--- src/rtl/sdram_buf_mover_if.sv ---
// rtl/sdram_buf_mover_if.sv - command, buffer-port and SDRAM-port bundle for the buffer/SDRAM word mover
interface sdram_buf_mover_if #(
    parameter int SDR_BUSWIDTH = 32,
    parameter int BUF_ADRWID   = 10,
    parameter int SDR_ADRWID   = 24,
    parameter int LEN_WID      = 10
);
    logic                    cmd_valid;
    logic                    cmd_ready;
    logic                    cmd_dir;
    logic [BUF_ADRWID-1:0]   cmd_bufaddr;
    logic [SDR_ADRWID-1:0]   cmd_sdraddr;
    logic [LEN_WID-1:0]      cmd_len;
    logic                    buf_ce;
    logic                    buf_we;
    logic [BUF_ADRWID-1:0]   buf_addr;
    logic [SDR_BUSWIDTH-1:0] buf_datao;
    logic [SDR_BUSWIDTH-1:0] buf_datai;
    logic                    mem_req;
    logic                    mem_we;
    logic [SDR_ADRWID-1:0]   mem_addr;
    logic [SDR_BUSWIDTH-1:0] mem_wdata;
    logic                    mem_ack;
    logic                    mem_rvalid;
    logic [SDR_BUSWIDTH-1:0] mem_rdata;
    logic                    busy;
    logic                    done;

    // The mover itself
    modport master (
        input  cmd_valid, cmd_dir, cmd_bufaddr, cmd_sdraddr, cmd_len,
        input  buf_datai, mem_ack, mem_rvalid, mem_rdata,
        output cmd_ready, buf_ce, buf_we, buf_addr, buf_datao,
        output mem_req, mem_we, mem_addr, mem_wdata, busy, done
    );

    // Command source, buffer RAM and SDRAM controller around the mover
    modport slave (
        output cmd_valid, cmd_dir, cmd_bufaddr, cmd_sdraddr, cmd_len,
        output buf_datai, mem_ack, mem_rvalid, mem_rdata,
        input  cmd_ready, buf_ce, buf_we, buf_addr, buf_datao,
        input  mem_req, mem_we, mem_addr, mem_wdata, busy, done
    );
endinterface

--- src/rtl/sdram_buf_mover.sv ---
// rtl/sdram_buf_mover.sv - word-by-word mover between a buffer RAM and SDRAM; SDR_BUF_BSWAP_EN enables byte reversal
module sdram_buf_mover #(
    parameter int SDR_BUSWIDTH = 32,
    parameter int BUF_ADRWID   = 10,
    parameter int SDR_ADRWID   = 24,
    parameter int LEN_WID      = 10
) (
    input  logic               sdr_clk,
    input  logic               sys_rst,
    sdram_buf_mover_if.master  bus
);
    typedef enum logic [2:0] {
        IDLE, BUF_RD, BUF_WAIT, MEM_WR, MEM_RD, MEM_WAIT, BUF_WR, DONE
    } state_t;

    state_t                  state_q;
    logic                    cmd_ready_q;
    logic                    busy_q;
    logic                    done_q;
    logic                    buf_ce_q;
    logic                    buf_we_q;
    logic [BUF_ADRWID-1:0]   buf_addr_q;
    logic [SDR_BUSWIDTH-1:0] buf_datao_q;
    logic                    mem_req_q;
    logic                    mem_we_q;
    logic [SDR_ADRWID-1:0]   mem_addr_q;
    logic [SDR_BUSWIDTH-1:0] mem_wdata_q;
    logic [LEN_WID-1:0]      cnt_q;
    logic [LEN_WID-1:0]      cnt_d;
    logic [BUF_ADRWID-1:0]   buf_addr_d;
    logic [SDR_ADRWID-1:0]   mem_addr_d;

    // Word data crossing between the two ports, optionally byte-reversed
    function automatic logic [SDR_BUSWIDTH-1:0] xform(input logic [SDR_BUSWIDTH-1:0] w);
        logic [SDR_BUSWIDTH-1:0] r;
`ifdef SDR_BUF_BSWAP_EN
        r = '0;
        for (int i = 0; i < SDR_BUSWIDTH / 8; i++) begin
            r[8*i +: 8] = w[SDR_BUSWIDTH - 8 - 8*i +: 8];
        end
`else
        r = w;
`endif
        return r;
    endfunction

    // Post-word count and addresses; natural width overflow gives the modulo wrap
    assign cnt_d      = cnt_q - LEN_WID'(1);
    assign buf_addr_d = buf_addr_q + BUF_ADRWID'(1);
    assign mem_addr_d = mem_addr_q + SDR_ADRWID'(1);

    // Transfer sequencer; every output is a register set on entry to the state that owns it
    always_ff @(posedge sdr_clk) begin
        if (sys_rst) begin
            state_q     <= IDLE;
            cmd_ready_q <= 1'b1;
            busy_q      <= 1'b0;
            done_q      <= 1'b0;
            buf_ce_q    <= 1'b0;
            buf_we_q    <= 1'b0;
            buf_addr_q  <= '0;
            buf_datao_q <= '0;
            mem_req_q   <= 1'b0;
            mem_we_q    <= 1'b0;
            mem_addr_q  <= '0;
            mem_wdata_q <= '0;
            cnt_q       <= '0;
        end else begin
            case (state_q)
                IDLE: begin
                    if (bus.cmd_valid) begin
                        cmd_ready_q <= 1'b0;
                        busy_q      <= 1'b1;
                        buf_addr_q  <= bus.cmd_bufaddr;
                        mem_addr_q  <= bus.cmd_sdraddr;
                        cnt_q       <= bus.cmd_len;
                        if (bus.cmd_len == '0) begin
                            state_q <= DONE;
                            done_q  <= 1'b1;
                        end else if (!bus.cmd_dir) begin
                            state_q  <= BUF_RD;
                            buf_ce_q <= 1'b1;
                            buf_we_q <= 1'b0;
                        end else begin
                            state_q   <= MEM_RD;
                            mem_req_q <= 1'b1;
                            mem_we_q  <= 1'b0;
                        end
                    end
                end
                BUF_RD: begin
                    buf_ce_q <= 1'b0;
                    state_q  <= BUF_WAIT;
                end
                BUF_WAIT: begin
                    // Registered buffer output is valid by the end of this cycle
                    mem_wdata_q <= xform(bus.buf_datai);
                    mem_req_q   <= 1'b1;
                    mem_we_q    <= 1'b1;
                    state_q     <= MEM_WR;
                end
                MEM_WR: begin
                    if (bus.mem_ack) begin
                        mem_req_q  <= 1'b0;
                        mem_we_q   <= 1'b0;
                        cnt_q      <= cnt_d;
                        buf_addr_q <= buf_addr_d;
                        mem_addr_q <= mem_addr_d;
                        if (cnt_d == '0) begin
                            state_q <= DONE;
                            done_q  <= 1'b1;
                        end else begin
                            state_q  <= BUF_RD;
                            buf_ce_q <= 1'b1;
                        end
                    end
                end
                MEM_RD: begin
                    if (bus.mem_ack) begin
                        mem_req_q <= 1'b0;
                        state_q   <= MEM_WAIT;
                    end
                end
                MEM_WAIT: begin
                    if (bus.mem_rvalid) begin
                        buf_datao_q <= xform(bus.mem_rdata);
                        buf_ce_q    <= 1'b1;
                        buf_we_q    <= 1'b1;
                        state_q     <= BUF_WR;
                    end
                end
                BUF_WR: begin
                    buf_ce_q   <= 1'b0;
                    buf_we_q   <= 1'b0;
                    cnt_q      <= cnt_d;
                    buf_addr_q <= buf_addr_d;
                    mem_addr_q <= mem_addr_d;
                    if (cnt_d == '0) begin
                        state_q <= DONE;
                        done_q  <= 1'b1;
                    end else begin
                        state_q   <= MEM_RD;
                        mem_req_q <= 1'b1;
                        mem_we_q  <= 1'b0;
                    end
                end
                DONE: begin
                    done_q      <= 1'b0;
                    busy_q      <= 1'b0;
                    cmd_ready_q <= 1'b1;
                    state_q     <= IDLE;
                end
                default: begin
                    state_q <= IDLE;
                end
            endcase
        end
    end

    assign bus.cmd_ready = cmd_ready_q;
    assign bus.busy      = busy_q;
    assign bus.done      = done_q;
    assign bus.buf_ce    = buf_ce_q;
    assign bus.buf_we    = buf_we_q;
    assign bus.buf_addr  = buf_addr_q;
    assign bus.buf_datao = buf_datao_q;
    assign bus.mem_req   = mem_req_q;
    assign bus.mem_we    = mem_we_q;
    assign bus.mem_addr  = mem_addr_q;
    assign bus.mem_wdata = mem_wdata_q;
endmodule
--- src/flat_wrapper.sv ---
// flat-port wrapper written by rule: the top's interface ports become plain ports
module sdram_buf_mover_flat 
#(
    parameter int SDR_BUSWIDTH = 32,
    parameter int BUF_ADRWID   = 10,
    parameter int SDR_ADRWID   = 24,
    parameter int LEN_WID      = 10
)
  (sdr_clk, sys_rst, bus_cmd_valid, bus_cmd_dir, bus_cmd_bufaddr, bus_cmd_sdraddr, bus_cmd_len, bus_buf_datai, bus_mem_ack, bus_mem_rvalid, bus_mem_rdata, bus_cmd_ready, bus_buf_ce, bus_buf_we, bus_buf_addr, bus_buf_datao, bus_mem_req, bus_mem_we, bus_mem_addr, bus_mem_wdata, bus_busy, bus_done);
  sdram_buf_mover_if #(.SDR_BUSWIDTH(SDR_BUSWIDTH), .BUF_ADRWID(BUF_ADRWID), .SDR_ADRWID(SDR_ADRWID), .LEN_WID(LEN_WID)) bus_i ();
  input  logic sdr_clk;
  input  logic sys_rst;
  input wire logic [$bits(bus_i.cmd_valid)-1:0] bus_cmd_valid;
  input wire logic [$bits(bus_i.cmd_dir)-1:0] bus_cmd_dir;
  input wire logic [$bits(bus_i.cmd_bufaddr)-1:0] bus_cmd_bufaddr;
  input wire logic [$bits(bus_i.cmd_sdraddr)-1:0] bus_cmd_sdraddr;
  input wire logic [$bits(bus_i.cmd_len)-1:0] bus_cmd_len;
  input wire logic [$bits(bus_i.buf_datai)-1:0] bus_buf_datai;
  input wire logic [$bits(bus_i.mem_ack)-1:0] bus_mem_ack;
  input wire logic [$bits(bus_i.mem_rvalid)-1:0] bus_mem_rvalid;
  input wire logic [$bits(bus_i.mem_rdata)-1:0] bus_mem_rdata;
  output wire logic [$bits(bus_i.cmd_ready)-1:0] bus_cmd_ready;
  output wire logic [$bits(bus_i.buf_ce)-1:0] bus_buf_ce;
  output wire logic [$bits(bus_i.buf_we)-1:0] bus_buf_we;
  output wire logic [$bits(bus_i.buf_addr)-1:0] bus_buf_addr;
  output wire logic [$bits(bus_i.buf_datao)-1:0] bus_buf_datao;
  output wire logic [$bits(bus_i.mem_req)-1:0] bus_mem_req;
  output wire logic [$bits(bus_i.mem_we)-1:0] bus_mem_we;
  output wire logic [$bits(bus_i.mem_addr)-1:0] bus_mem_addr;
  output wire logic [$bits(bus_i.mem_wdata)-1:0] bus_mem_wdata;
  output wire logic [$bits(bus_i.busy)-1:0] bus_busy;
  output wire logic [$bits(bus_i.done)-1:0] bus_done;
  assign bus_i.cmd_valid = bus_cmd_valid;
  assign bus_i.cmd_dir = bus_cmd_dir;
  assign bus_i.cmd_bufaddr = bus_cmd_bufaddr;
  assign bus_i.cmd_sdraddr = bus_cmd_sdraddr;
  assign bus_i.cmd_len = bus_cmd_len;
  assign bus_i.buf_datai = bus_buf_datai;
  assign bus_i.mem_ack = bus_mem_ack;
  assign bus_i.mem_rvalid = bus_mem_rvalid;
  assign bus_i.mem_rdata = bus_mem_rdata;
  assign bus_cmd_ready = bus_i.cmd_ready;
  assign bus_buf_ce = bus_i.buf_ce;
  assign bus_buf_we = bus_i.buf_we;
  assign bus_buf_addr = bus_i.buf_addr;
  assign bus_buf_datao = bus_i.buf_datao;
  assign bus_mem_req = bus_i.mem_req;
  assign bus_mem_we = bus_i.mem_we;
  assign bus_mem_addr = bus_i.mem_addr;
  assign bus_mem_wdata = bus_i.mem_wdata;
  assign bus_busy = bus_i.busy;
  assign bus_done = bus_i.done;
  sdram_buf_mover #(.SDR_BUSWIDTH(SDR_BUSWIDTH), .BUF_ADRWID(BUF_ADRWID), .SDR_ADRWID(SDR_ADRWID), .LEN_WID(LEN_WID)) u_core (.sdr_clk(sdr_clk), .sys_rst(sys_rst), .bus(bus_i));
endmodule
--- config.mk ---
export PLATFORM = asap7
export DESIGN_NAME = sdram_buf_mover_flat
export DESIGN_NICKNAME = d
export VERILOG_FILES = /design/src/rtl/sdram_buf_mover_if.sv /design/src/rtl/sdram_buf_mover.sv /design/src/flat_wrapper.sv
export SDC_FILE = /design/constraint.sdc
export NUM_CORES = 1
export LEC_CHECK = 0
export BUFFER_PORTS_ARGS = -buffer_cell BUFx4_ASAP7_75t_R
export CAP_MARGIN = 20
export CORE_UTILIZATION = 55
export CORNER = BC
export DETAILED_ROUTE_END_ITERATION = 6
export GPL_TIMING_DRIVEN = 0
export HOLD_SLACK_MARGIN = 3.0
export PLACE_DENSITY = 0.85
export SLEW_MARGIN = 10
export SYNTH_ARGS = -nofsm -noshare
export SYNTH_HDL_FRONTEND = slang
export SYNTH_SLANG_ARGS = --single-unit
--- constraint.sdc ---
# times in ps, capacitances in fF
create_clock -name sdr_clk -period 580 [get_ports sdr_clk]
set_clock_uncertainty 10 [all_clocks]
set_input_delay 116 -clock sdr_clk [delete_from_list [all_inputs] [get_ports sdr_clk]]
set_output_delay 116 -clock sdr_clk [all_outputs]
set_load 1 [all_outputs]
# ---- After elaboration in Yosys (flattened, before gate mapping)
# Index checks and enable logic that the tools add are counted.
dict set report word_totals {
  ff_bits 118
  in_bits 114
  output_inout_bits 105
  elab_cells 103
}
dict set report op_classes {
  addsub 3
  n_eq_ne 18
  n_mux 48
  reduce_logical 21
}
# operator n
set ops {}
lappend ops {{case mux 24 bit (3 select lines)} 1}
lappend ops {{case mux 10 bit (3 select lines)} 2}
lappend ops {{two-way mux 24 bit} 2}
lappend ops {{two-way mux 10 bit} 4}
lappend ops {{adder 24 x 1 -> 24 bit (second input constant)} 1}
lappend ops {{case mux 3 bit (8 select lines)} 1}
lappend ops {{two-way mux 1 bit} 23}
lappend ops {{two-way mux 3 bit} 7}
lappend ops {{logical NOT 10 bit} 2}
lappend ops {{!= test 2 bit (second input constant)} 9}
lappend ops {{case mux 1 bit (4 select lines)} 4}
lappend ops {{nonzero test 4 bit} 4}
lappend ops {{== test 3 bit (second input constant)} 4}
lappend ops {{AND reduction 6 bit} 2}
lappend ops {{adder 10 x 1 -> 10 bit (second input constant)} 1}
lappend ops {{subtractor 10 x 1 -> 10 bit (second input constant)} 1}
lappend ops {{AND reduction 4 bit} 2}
lappend ops {{AND reduction 7 bit} 1}
lappend ops {{== test 3 x 2 -> 1 bit (second input constant)} 2}
lappend ops {{nonzero test 3 bit} 2}
lappend ops {{AND reduction 5 bit} 1}
lappend ops {{!= test 2 x 1 -> 1 bit (second input constant)} 2}
lappend ops {{case mux 1 bit (2 select lines)} 2}
lappend ops {{AND reduction 2 bit} 2}
lappend ops {{7 further kinds} 8}

# ---- Longest topological paths before layout
# Gate-level depths: netlist (run 1).
dict set report depth {
  ltp_word 5
  depth_mapped 8
  mapped_depth_nobuf 6
}

# ---- Least setup slack after synthesis (run 1)
# Ideal clock, no wire load.
dict set report synth_path {
  path_kind {input -> register}
  start {input port bus_cmd_valid}
  end {register u_core.cnt_q[9]}
  setup_ps 15.1
  arrival_ps 255.1
  required_time_ps 554.9
  setup_slack_ps 299.9
  stages 7
  n_path_buf 2
  path_cell_list {AND3x1 AO21x1 AO21x1 BUFx2 BUFx3 OA21x2 OA21x2}
}
dict set report synth_via {
  elab_chain_len 2
}
# item line_no
set synth_rtl {}
lappend synth_rtl {{start, declared} flat_wrapper.sv:13} ;# input wire logic [$bits(bus_i.cmd_valid)-1:0] bus_cmd_valid;
lappend synth_rtl {{!= test 2 bit (no source line)} n/a}
lappend synth_rtl {{AND reduction 3 bit (no source line)} n/a}
lappend synth_rtl {{end signal, assigned} sdram_buf_mover.sv:76} ;# cnt_q <= bus.cmd_len;
lappend synth_rtl {{end signal, assigned} sdram_buf_mover.sv:106} ;# cnt_q <= cnt_d;
lappend synth_rtl {{end signal, assigned} sdram_buf_mover.sv:135} ;# cnt_q <= cnt_d;
lappend synth_rtl {{end, declared} sdram_buf_mover.sv:28} ;# logic [LEN_WID-1:0] cnt_q;
# No other way between the ends.
# A chain may end at the register's enable or synchronous reset.

# ---- Final worst setup path (run 1)
dict set report layout_path {
  start {register u_core.mem_addr_q[0], in the netlist u_core.bus.mem_addr[0]}
  end {output port bus_mem_addr[0]}
}
# item line_no
set layout_lines {}
lappend layout_lines {{start, declared} sdram_buf_mover.sv:26} ;# logic [SDR_ADRWID-1:0] mem_addr_q;
lappend layout_lines {{start signal, assigned} sdram_buf_mover.sv:75} ;# mem_addr_q <= bus.cmd_sdraddr;
lappend layout_lines {{start signal, assigned} sdram_buf_mover.sv:108} ;# mem_addr_q <= mem_addr_d;
lappend layout_lines {{start signal, assigned} sdram_buf_mover.sv:137} ;# mem_addr_q <= mem_addr_d;
lappend layout_lines {{end, declared} flat_wrapper.sv:29} ;# output wire logic [$bits(bus_i.mem_addr)-1:0] bus_mem_addr;
# No word-level cell between the ends.

==> results.py, run 1 <==
metrics = {
    "status": {
        "status": "complete, no violations",
    },
    "grt": {
        "track_usage_pct": 13.51,
        "grt_pass1_wl_um": 3832,
        "grt_pass1_vias": 7430,
        "grt_max_degree": 17,
        "grt_overflow": 0,
    },
    "timing": {
        "hold_viol": 0,
        "fin_tns_setup_ps": 0,
        "hold_slack_ps": 35.42,
        "period_minus_slack_ps": 284.0,
        "tightest_slew_ps": 54.24,
        "drv_slew": 0,
        "rsz0062_at_grt": "false",
        "setup_viol": 0,
        "fin_crit_sh_pct": 48.96,
        "slew_headroom_pct": 83.05,
        "max_clock_freq_mhz": 3522,
    },
    "layout": {
        "layout.nets": 1107,
        "drive_gt1_share_pct": 44.14,
        "syn_to_final_growth_pct": 34.50,
        "fin_cells": 1100,
        "n_antenna_cell": 0,
    },
    "setup_path": {
        "worstRegToRegCells": 7,
        "slowest_stage": "DFFHQNx1",
        "critical_path.max_fanout": 7,
        "endpoint_kind": "primary output",
        "r2r-end": "u_core.bus.mem_addr[20]",
        "r2r_slack_ps": 306,
        "critPathLaunchType": "flip-flop",
        "critPathRequiredTime_ps": 454,
        "cpPeakStageDelay_ps": 52,
        "worstPathCellList": "INVx1 > BUFx4",
        "worstPathArrival_ps": 158,
        "reg2reg_from": "u_core.bus.mem_addr[0]",
        "path_class": "flip-flop to primary output",
    },
    "yosys": {
        "ys_types": 31,
        "synth_commonest_cells": "126 x INVx1, 118 x DFFHQNx1, 98 x AO21x1, 75 x OA211x2, 65 x NAND2x1",
        "synth.area.top_cells": "DFFHQNx1 38%, OA211x2 9.7%, AO21x1 9.5%",
        "syn-cell-area_sq_um": 90.43,
        "synth_warnings": 1,
        "synth_top_cell_by_area": "DFFHQNx1",
        "netlist.area_leader.share_pct": 38.05,
        "synth-async-reset-ratio_pct": 0,
        "ys_ff_latch": 118,
        "synth.most_common_cell": "INVx1",
        "synth-main-ff-cell": "DFFHQNx1",
        "seq_area_frac_synth_pct": 38.05,
        "syn_inst": 757,
        "synth_area_per_cell_sq_um": 0.1195,
        "synth_nets": 871,
    },
    "drt": {
        "drc": 0,
        "avgRoutedWirePerCell_um": 2.243,
        "vias_per_cell": 7.353,
        "vias": 8088,
        "drtIter0Drc": 231,
        "detail-route-antenna-nets": 0,
        "dr.pass1.iters": 4,
        "wl_um": 2467,
    },
    "clocking": {
        "cts_setup_buffers": 0,
        "cts_buffer_depth": 2,
        "cts.sinks": 118,
        "post_cts_resized": 0,
        "hold_buffers": 0,
        "clkLatencyLatePin_ps": 64,
        "cts-buffers-inserted": 17,
        "clkTransAtPathRegs_ps": 13,
        "cts_tree": "done",
        "root_buffer": "BUFx4",
        "htree_levels": 4,
    },
    "hold_path": {
        "worstHoldPathType": "flip-flop to flip-flop",
        "min_from": "u_core.bus.buf_ce",
        "hold_end": "u_core.bus.buf_ce",
        "holdPathStages": 2,
    },
    "floorplanning": {
        "die_h_um": 14.82,
        "dieArea_sq_um": 219.7,
        "die_x_um": 14.82,
        "io_pins": 219,
        "start_util_pct": 55.91,
        "num_rows": 47,
        "coreArea_sq_um": 161.7,
    },
    "power": {
        "switching_power_mw": 0.5890,
        "swShare_pct": 33.97,
        "power_density_nw_per_um2": 14260,
        "intPower_mw": 1.145,
        "comb_power_share_pct": 45.0,
        "pwr-share-seq_pct": 30.1,
        "p_clk_share_pct": 24.9,
        "power.leakage_nw": 81.46,
        "ir_worst_vdd_v": 0.004236,
    },
    "place": {
        "port_buffers": 217,
        "placed_cells": 1068,
        "hpwl_um": 1858,
        "globalplace.congestion": 0.5826,
    },
    "run": {
        "drv_cap": 0,
    },
}
==> layout by cell type (no fill, tap or decap), types with 18 or more instances in the layout <==
master | synthesis | final
AO21x1 | 98 | 98
BUFx4 | 0 | 218
OA211x2 | 75 | 75
OR3x1 | 18 | 18
INVx1 | 126 | 126
OA21x2 | 27 | 27
DFFHQNx1 | 118 | 118
AND2x2 | 22 | 22
BUFx2 | 51 | 51
AOI21x1 | 27 | 27
NAND2x1 | 65 | 65
AND3x1 | 20 | 20
==> power by group through the flow <==
stage,combinational [mW],clock [mW],sequential [mW]
finish,0.781,0.431,0.522
detailed placement,0.775,0,0.531
global placement,0.771,0,0.530
floorplan,0.567,0,0.523
CTS,0.779,0.432,0.522
global route,0.813,0.442,0.527
==> registers in the layout, summed over array words and instances (netlist names) <==
name,flops
u_core.bus.buf_datao,32
u_core.bus.buf_we,1
u_core.bus.mem_req,1
u_core.state_q,3
u_core.bus.buf_ce,1
u_core.cnt_q,10
u_core.bus.mem_wdata,32
u_core.bus.busy,1
u_core.bus.buf_addr,10
u_core.bus.cmd_ready,1
u_core.bus.mem_we,1
u_core.bus.done,1
u_core.bus.mem_addr,24
==> kinds of logic (layout without fill, tap and decap cells) <==
| family | after synthesis | after routing | synth area share (%) |
|---|---|---|---|
| buf+inv | 182 | 431 | 10.82 |
| xor+xnor | 2 | 2 | 0.3547 |
| flops | 118 | 118 | 38.05 |
| compound gates | 275 | 275 | 32.55 |
| simple gates | 180 | 180 | 18.22 |
==> how the worst max path moves through the flow <==
stage               slack, ps                    from              end
global route              292  u_core.bus.mem_addr[0]  bus_mem_addr[0]
finish                    296  u_core.bus.mem_addr[0]  bus_mem_addr[0]
CTS                       297  u_core.bus.mem_addr[0]  bus_mem_addr[0]
detailed placement        263           bus_cmd_valid  u_core.cnt_q[9]
floorplan                 300           bus_cmd_valid  u_core.cnt_q[9]
global placement          264           bus_cmd_valid  u_core.cnt_q[9]
==> layer usage <==
metal	up-vias	track usage, %	routed length (um)
M1	3082	-	-
M2	4204	31.69	915
M3	673	25.24	1098
M4	129	4.830	332
M5	0	4.568	120
M6	0	0	0
M7	-	0	0
==> critical path: cells and delay by family (launching register included) <==
family,cells,cell delay [ps]
buffers and inverters,2,43
flip-flops,1,52
==> final cells by class <==
| class | instances | area (sq um) |
|---|---|---|
| Tap cell | 94 | 2.741 |
| Multi-Input combinational cell | 457 | 46.23 |
| Buffer | 56 | 4.272 |
| Inverter | 126 | 5.511 |
| Timing Repair Buffer | 217 | 22.15 |
| Sequential cell | 118 | 34.41 |
| Clock buffer | 24 | 5.497 |
| Clock inverter | 8 | 0.8165 |
| Fill cell | 896 | 40.10 |
==> through the flow <==
step	utilization (%)	instance area (sq um)	power [mW]	setup WS, ps
floorplan	-	90.43	1.090	299.9
global placement	71.30	115.3	1.301	263.8
detailed placement	71.30	115.3	1.306	263.3
CTS	75.21	121.6	1.732	296.6
global route	75.21	121.6	1.781	291.6
finish	75.21	121.6	1.734	296.0
(Power assumes the default switching activity.)
==> inputs of run 2 (changes only) <==
--- a/config.mk
+++ b/config.mk
@@ -7,12 +7,12 @@
 export LEC_CHECK = 0
 export BUFFER_PORTS_ARGS = -buffer_cell BUFx4_ASAP7_75t_R
 export CAP_MARGIN = 20
-export CORE_UTILIZATION = 55
+export CORE_UTILIZATION = 48
 export CORNER = BC
 export DETAILED_ROUTE_END_ITERATION = 6
 export GPL_TIMING_DRIVEN = 0
 export HOLD_SLACK_MARGIN = 3.0
-export PLACE_DENSITY = 0.85
+export PLACE_DENSITY = 0.79
 export SLEW_MARGIN = 10
 export SYNTH_ARGS = -nofsm -noshare
 export SYNTH_HDL_FRONTEND = slang
==> constraint.sdc (replaced) <==
# times in ps, capacitances in fF
create_clock -name sdr_clk -period 240 [get_ports sdr_clk]
set_clock_uncertainty 10 [all_clocks]
set_input_delay 48 -clock sdr_clk [delete_from_list [all_inputs] [get_ports sdr_clk]]
set_output_delay 48 -clock sdr_clk [all_outputs]
set_load 1 [all_outputs]
==> results.py, run 2 (synthesized netlist as in run 1, its figures left out) <==
metrics = {
    "timing": {
        "tightest_slew_ps": 58.77,
        "slew_headroom_pct": 81.64,
        "fin_ws_ps": -1.818,
        "setup_viol": 1,
        "hold_viol": 0,
        "hold_slack_ps": 6.366,
        "fin_crit_sh_pct": 100.8,
        "period_minus_slack_ps": 241.8,
        "rsz0062_at_grt": "true",
        "drv_slew": 0,
        "max_clock_freq_mhz": 4135,
    },
    "drt": {
        "detail-route-antenna-nets": 0,
        "wl_m4_um": 341,
        "wl_m3_um": 1139,
        "m2_length_um": 934,
        "wl_um": 2529,
        "drc": 0,
        "vias_per_cell": 7.057,
        "avgRoutedWirePerCell_um": 2.136,
        "dr.pass1.iters": 4,
        "drtIter0Drc": 183,
        "vias": 8356,
    },
    "setup_path": {
        "crit_family": "simple AND/OR/NAND/NOR gates",
        "worstPathArrival_ps": 280,
        "cpMostUsedCell": "OR5x1",
        "critPathRequiredTime_ps": 279,
        "cpPeakStageDelay_ps": 41,
        "critical_path.max_fanout": 10,
        "cp_num_cells": 7,
        "critPathLaunchType": "flip-flop",
        "slowest_stage": "OR5x1",
        "path_class": "flip-flop to flip-flop",
        "cp.buffers_inverters": 1,
        "worstRegToRegCells": 7,
        "worstPathCellList": "OR5x1 > OR5x1 > BUFx6f > OR5x1 > OR4x1 > AO21x1 > AOI21x1",
        "endpoint_kind": "flip-flop",
    },
    "power": {
        "ir_worst_vdd_v": 0.01040,
        "p_clk_share_pct": 23.5,
        "power.leakage_nw": 86.19,
        "swShare_pct": 34.34,
        "pwr-share-seq_pct": 29.8,
        "power_density_nw_per_um2": 32950,
        "comb_power_share_pct": 46.7,
        "intPower_mw": 2.762,
        "switching_power_mw": 1.445,
        "p_total_mw": 4.207,
    },
    "clocking": {
        "clkLatencyLatePin_ps": 62,
        "htree_levels": 4,
        "clkTransAtPathRegs_ps": 12,
        "cts.sinks": 118,
        "root_buffer": "BUFx4",
        "cts-buffers-inserted": 17,
        "cts_buffer_depth": 2,
        "cts_tree": "done",
    },
    "layout": {
        "syn_to_final_growth_pct": 41.20,
        "n_antenna_cell": 0,
        "final_common_cell": "BUFx4",
        "fillCellCount": 946,
        "drive_gt1_share_pct": 48.52,
        "layout.nets": 1185,
        "final_cell_mix": "218 x BUFx4, 125 x INVx1, 116 x DFFHQNx1, 109 x BUFx2, 98 x AO21x1",
    },
    "grt": {
        "grt_max_degree": 17,
        "grt_most_used_layer": "M2",
        "use_m4_pct": 3.912,
        "grtUsagem3_pct": 23.29,
        "track_usage_pct": 12.23,
        "grt_pass1_vias": 7665,
        "use_m2_pct": 28.91,
        "grt_overflow": 0,
        "grt_pass1_wl_um": 3863,
    },
    "status": {
        "violations": "negative setup slack",
        "status": "finished with violations",
    },
    "floorplanning": {
        "die_h_um": 15.73,
        "dieArea_sq_um": 247.3,
        "start_util_pct": 49.03,
        "die_x_um": 15.73,
        "io_pins": 219,
        "num_rows": 50,
        "coreArea_sq_um": 184.4,
    },
    "hold_path": {
        "holdPathStages": 3,
        "worstHoldPathType": "input pin to flip-flop",
    },
    "run": {
        "drv_cap": 0,
    },
    "place": {
        "globalplace.congestion": 0.5696,
        "hpwl_um": 1839,
        "port_buffers": 217,
    },
}
==> run 2: final cells by class <==
type	instances	area (sq um)	share of cell area, %
Multi-Input combinational cell	457	46.29	36.26
Sequential cell	118	34.44	26.97
Timing Repair Buffer	295	28.08	21.99
Inverter	126	5.526	4.328
Clock buffer	22	5.030	3.940
Buffer	56	4.461	3.494
Tap cell	100	2.916	2.284
Clock inverter	10	0.9331	0.7308
==> run 2: through the flow <==
step | utilization (%) | std cells | setup WS (ps) | cell area [sq um] | setup TNS, ps
2_1_floorplan | - | 757 | -15.20 | 90.44 | -72.94
3_3_place_gp | 62.62 | 1074 | -24.26 | 115.5 | -207.7
3_5_place_dp | 62.62 | 1074 | -25.49 | 115.5 | -215.8
4_1_cts | 68.82 | 1178 | -0.2265 | 126.9 | -0.2265
5_1_grt | 69.23 | 1184 | -6.468 | 127.7 | -11.89
6_report | 69.23 | 1184 | -1.818 | 127.7 | -1.818
==> run 2: repair_timing <==
| action | in CTS | in global routing |
|---|---|---|
| pin swaps | 3 | 0 |
| endpoints found under the setup margin | 19 | 16 |
| hold endpoints to repair | 65 | 0 |
| gates resized for setup | 5 | 7 |
| setup buffers | 7 | 6 |
| hold buffers | 65 | 0 |
==> run 2: per-layer routing <==
layer,part of all wire [%],vias up
M1,-,3238
M6,0,0
M5,4.5,0
M3,45,655
M4,13,121
M2,37,4342
M7,0,-
==> run 2: power by group through the flow <==
stage / Combinational [mW] / Sequential [mW] / Clock [mW]
floorplan: 1.37 / 1.27 / 0
global placement: 1.87 / 1.28 / 0
detailed placement: 1.87 / 1.28 / 0
CTS: 1.93 / 1.25 / 0.993
global route: 2.04 / 1.27 / 1.02
finish: 1.96 / 1.25 / 0.989
==> run 2: worst register-to-register path, stage by stage (launching register included) <==
cell and delay, ps:
DFFHQNx1 39, OR5x1 37, OR5x1 30, BUFx6f 17, OR5x1 43, OR4x1 28, AO21x1 16, AOI21x1 9
==> run 2: final timing paths <==
| check | slack [ps] | endpoint | from |
|---|---|---|---|
| worst max register to register | -2 | u_core.bus.mem_addr[20] | u_core.bus.mem_addr[3] |
| worst min register to register | 36 | u_core.bus.mem_we | u_core.bus.mem_we |
| worst max-delay path | -2 | u_core.bus.mem_addr[20] | u_core.bus.mem_addr[3] |
| worst min-delay path | 6 | u_core.bus.mem_addr[13] | bus_cmd_sdraddr[13] |
==> inputs of run 3 (changes only) <==
--- a/config.mk
+++ b/config.mk
@@ -5,6 +5,7 @@
 export SDC_FILE = /design/constraint.sdc
 export NUM_CORES = 1
 export LEC_CHECK = 0
+export ABC_AREA = 1
 export BUFFER_PORTS_ARGS = -buffer_cell BUFx4_ASAP7_75t_R
 export CAP_MARGIN = 20
 export CORE_UTILIZATION = 48
==> results.py, run 3 <==
metrics = {
    "power": {
        "swShare_pct": 34.39,
        "intPower_mw": 3.090,
        "power_density_nw_per_um2": 36210,
        "power.leakage_nw": 87.58,
        "switching_power_mw": 1.620,
        "comb_power_share_pct": 51.4,
        "ir_worst_vdd_v": 0.01362,
        "p_clk_share_pct": 20.4,
        "pwr-share-seq_pct": 28.2,
    },
    "drt": {
        "vias": 8007,
        "wl_m4_um": 325,
        "dr.pass1.iters": 4,
        "drc": 0,
        "avgRoutedWirePerCell_um": 2.005,
        "m2_length_um": 961,
        "dr.max_layer_used": "M5",
        "vias_per_cell": 6.590,
        "wl_m3_um": 1059,
        "detail-route-antenna-nets": 0,
        "wl_um": 2436,
        "drtIter0Drc": 86,
    },
    "setup_path": {
        "r2r-end": "u_core.cnt_q[3]",
        "crit_path_end": "u_core.cnt_q[3]",
        "cpMostUsedCell": "OA21x2",
        "slowest_stage": "DFFHQNx1",
        "crit_start": "u_core.state_q[0]",
        "r2r_slack_ps": 0.8,
        "critPathRequiredTime_ps": 281,
        "crit_family": "compound AO/OA/AOI/OAI gates",
        "cp.buffers_inverters": 4,
        "cpPeakStageDelay_ps": 39,
        "path_class": "flip-flop to flip-flop",
        "endpoint_kind": "flip-flop",
        "reg2reg_from": "u_core.state_q[0]",
        "critical_path.max_fanout": 10,
        "cp_num_cells": 11,
        "critPathLaunchType": "flip-flop",
        "worstRegToRegCells": 11,
        "worstPathArrival_ps": 281,
        "worstPathCellList": "BUFx6f > NOR2x1 > NAND2x2 > INVx2 > AO21x2 > NOR2x2 > BUFx6f > BUFx12f > OA21x2 > OA21x2 > OA21x2",
    },
    "clocking": {
        "clkLatencyLatePin_ps": 63,
        "cts_buffer_depth": 2,
        "cts-buffers-inserted": 17,
        "clkTransAtPathRegs_ps": 13,
        "root_buffer": "BUFx4",
        "cts_tree": "done",
        "cts.sinks": 118,
        "htree_levels": 4,
    },
    "yosys": {
        "synth.area.top_cells": "DFFHQNx1 38%, OA21x2 13%, NAND2x1 7.2%",
        "syn_inst": 776,
        "ys_ff_latch": 118,
        "synth_top_cell_by_area": "DFFHQNx1",
        "syn-cell-area_sq_um": 91.52,
        "seq_area_frac_synth_pct": 37.60,
        "synth.most_common_cell": "INVx1",
        "synth_area_per_cell_sq_um": 0.1179,
        "synth-main-ff-cell": "DFFHQNx1",
        "netlist.area_leader.share_pct": 37.60,
        "synth_nets": 890,
        "synth_warnings": 1,
        "ys_types": 35,
        "synth_commonest_cells": "144 x INVx1, 118 x DFFHQNx1, 118 x OA21x2, 75 x NAND2x1, 65 x AO21x1",
        "synth-async-reset-ratio_pct": 0,
    },
    "hold_path": {
        "worstHoldPathType": "input pin to flip-flop",
        "holdPathStages": 4,
    },
    "timing": {
        "setup_viol": 0,
        "rsz0062_at_grt": "true",
        "fin_tns_setup_ps": 0,
        "max_clock_freq_mhz": 4180,
        "slew_headroom_pct": 82.38,
        "tightest_slew_ps": 56.38,
        "drv_slew": 0,
        "hold_viol": 0,
        "period_minus_slack_ps": 239.2,
        "fin_crit_sh_pct": 99.67,
    },
    "grt": {
        "grt_max_degree": 17,
        "grt_pass1_wl_um": 3765,
        "grt_pass1_vias": 7586,
        "track_usage_pct": 11.85,
        "grt_overflow": 0,
    },
    "floorplanning": {
        "coreArea_sq_um": 185.9,
        "io_pins": 219,
        "num_rows": 50,
        "dieArea_sq_um": 249.9,
        "die_x_um": 15.81,
        "die_h_um": 15.81,
        "start_util_pct": 49.23,
    },
    "place": {
        "port_buffers": 217,
        "globalplace.congestion": 0.5738,
        "hpwl_um": 1788,
        "place_area_sq_um": 116.6,
    },
    "layout": {
        "final_cell_mix": "218 x BUFx4, 143 x INVx1, 118 x OA21x2, 116 x DFFHQNx1, 99 x BUFx2",
        "drive_gt1_share_pct": 53.45,
        "final_common_cell": "BUFx4",
        "n_antenna_cell": 0,
        "layout.nets": 1216,
        "final_area_sq_um": 130.1,
        "syn_to_final_growth_pct": 42.11,
    },
    "run": {
        "drv_cap": 0,
    },
    "status": {
        "status": "complete, no violations",
    },
}
-- run 3: cell count changes after synthesis, sizes merged, moves of 12 or more --
| cell | previous run | this run |
|---|---|---|
| OA21 | 27 | 118 |
| NOR2 | 11 | 48 |
| AO21 | 98 | 66 |
| OA211 | 75 | 49 |
| INV | 126 | 149 |
| OR3 | 19 | 4 |
| OR4 | 15 | 2 |
| AO22 | 12 | 0 |
-- run 3: what timing repair did --
item,in CTS,in global routing
endpoints found under the hold margin,68,1
resized for setup,12,11
hold buffers,68,1
setup buffers,10,11
setup endpoints to repair,47,40
pin swaps,7,6
-- run 3: worst register-to-register path, stage by stage (launching register included) --
cell	delay [ps]
DFFHQNx1	39
BUFx6f	18
NOR2x1	17
NAND2x2	16
INVx2	13
AO21x2	25
NOR2x2	11
BUFx6f	17
BUFx12f	17
OA21x2	18
OA21x2	15
OA21x2	15
-- run 3: metal layers --
metal,up-vias,track usage (%)
M3,544,21.98
M7,-,0
M6,0,0
M4,98,5.231
M1,3183,-
M2,4182,27.85
M5,0,3.057
-- run 3: how the worst min path moves through the flow --
stage                              startpoint                       end
final                     bus_cmd_sdraddr[23]   u_core.bus.mem_addr[23]
after global routing        bus_buf_datai[31]  u_core.bus.mem_wdata[31]
after CTS                             sys_rst   u_core.bus.mem_addr[19]
after detailed placement      u_core.bus.busy           u_core.bus.busy
after global placement        u_core.bus.busy           u_core.bus.busy
after floorplan               u_core.bus.busy           u_core.bus.busy
-- run 3: power groups by stage --
stage,Combinational [mW],Clock (mW),Sequential (mW)
2_1_floorplan,1.69,0,1.34
4_1_cts,2.35,0.966,1.33
3_5_place_dp,2.27,0,1.35
5_1_grt,2.52,0.992,1.34
6_report,2.42,0.961,1.33
3_3_place_gp,2.26,0,1.35
-- run 3: stage by stage --
step	total power [mW]	setup slack (ps)	hold WS, ps	cells	utilization [%]
2_1_floorplan	3.028	0.9246	23.41	776	-
3_3_place_gp	3.609	-24.25	24.34	1093	62.73
3_5_place_dp	3.619	-24.96	25.21	1093	62.73
4_1_cts	4.641	-1.409	3.691	1203	69.20
5_1_grt	4.848	-5.487	3.613	1215	69.96
6_report	4.710	0.7887	6.375	1215	69.96
-- run 3: cells by family (layout without fill, tap and decap cells) --
| group | after synthesis | after routing | synth area share [%] |
|---|---|---|---|
| buffers and inverters | 194 | 533 | 11.39 |
| AND/OR/NAND/NOR | 187 | 187 | 19.02 |
| XOR/XNOR | 3 | 3 | 0.5257 |
| AO/OA/AOI/OAI | 274 | 274 | 31.46 |
| flip-flops | 118 | 118 | 37.60 |
-- run 3: final cells by class --
cell class / instances / area [sq um]
Timing Repair Buffer: 307 / 29.01
Tap cell: 100 / 2.916
Multi-Input combinational cell: 464 / 47.12
Clock inverter: 10 / 0.9623
Sequential cell: 118 / 34.44
Fill cell: 949 / 55.84
Clock buffer: 22 / 4.826
Buffer: 45 / 4.082
Inverter: 149 / 6.692
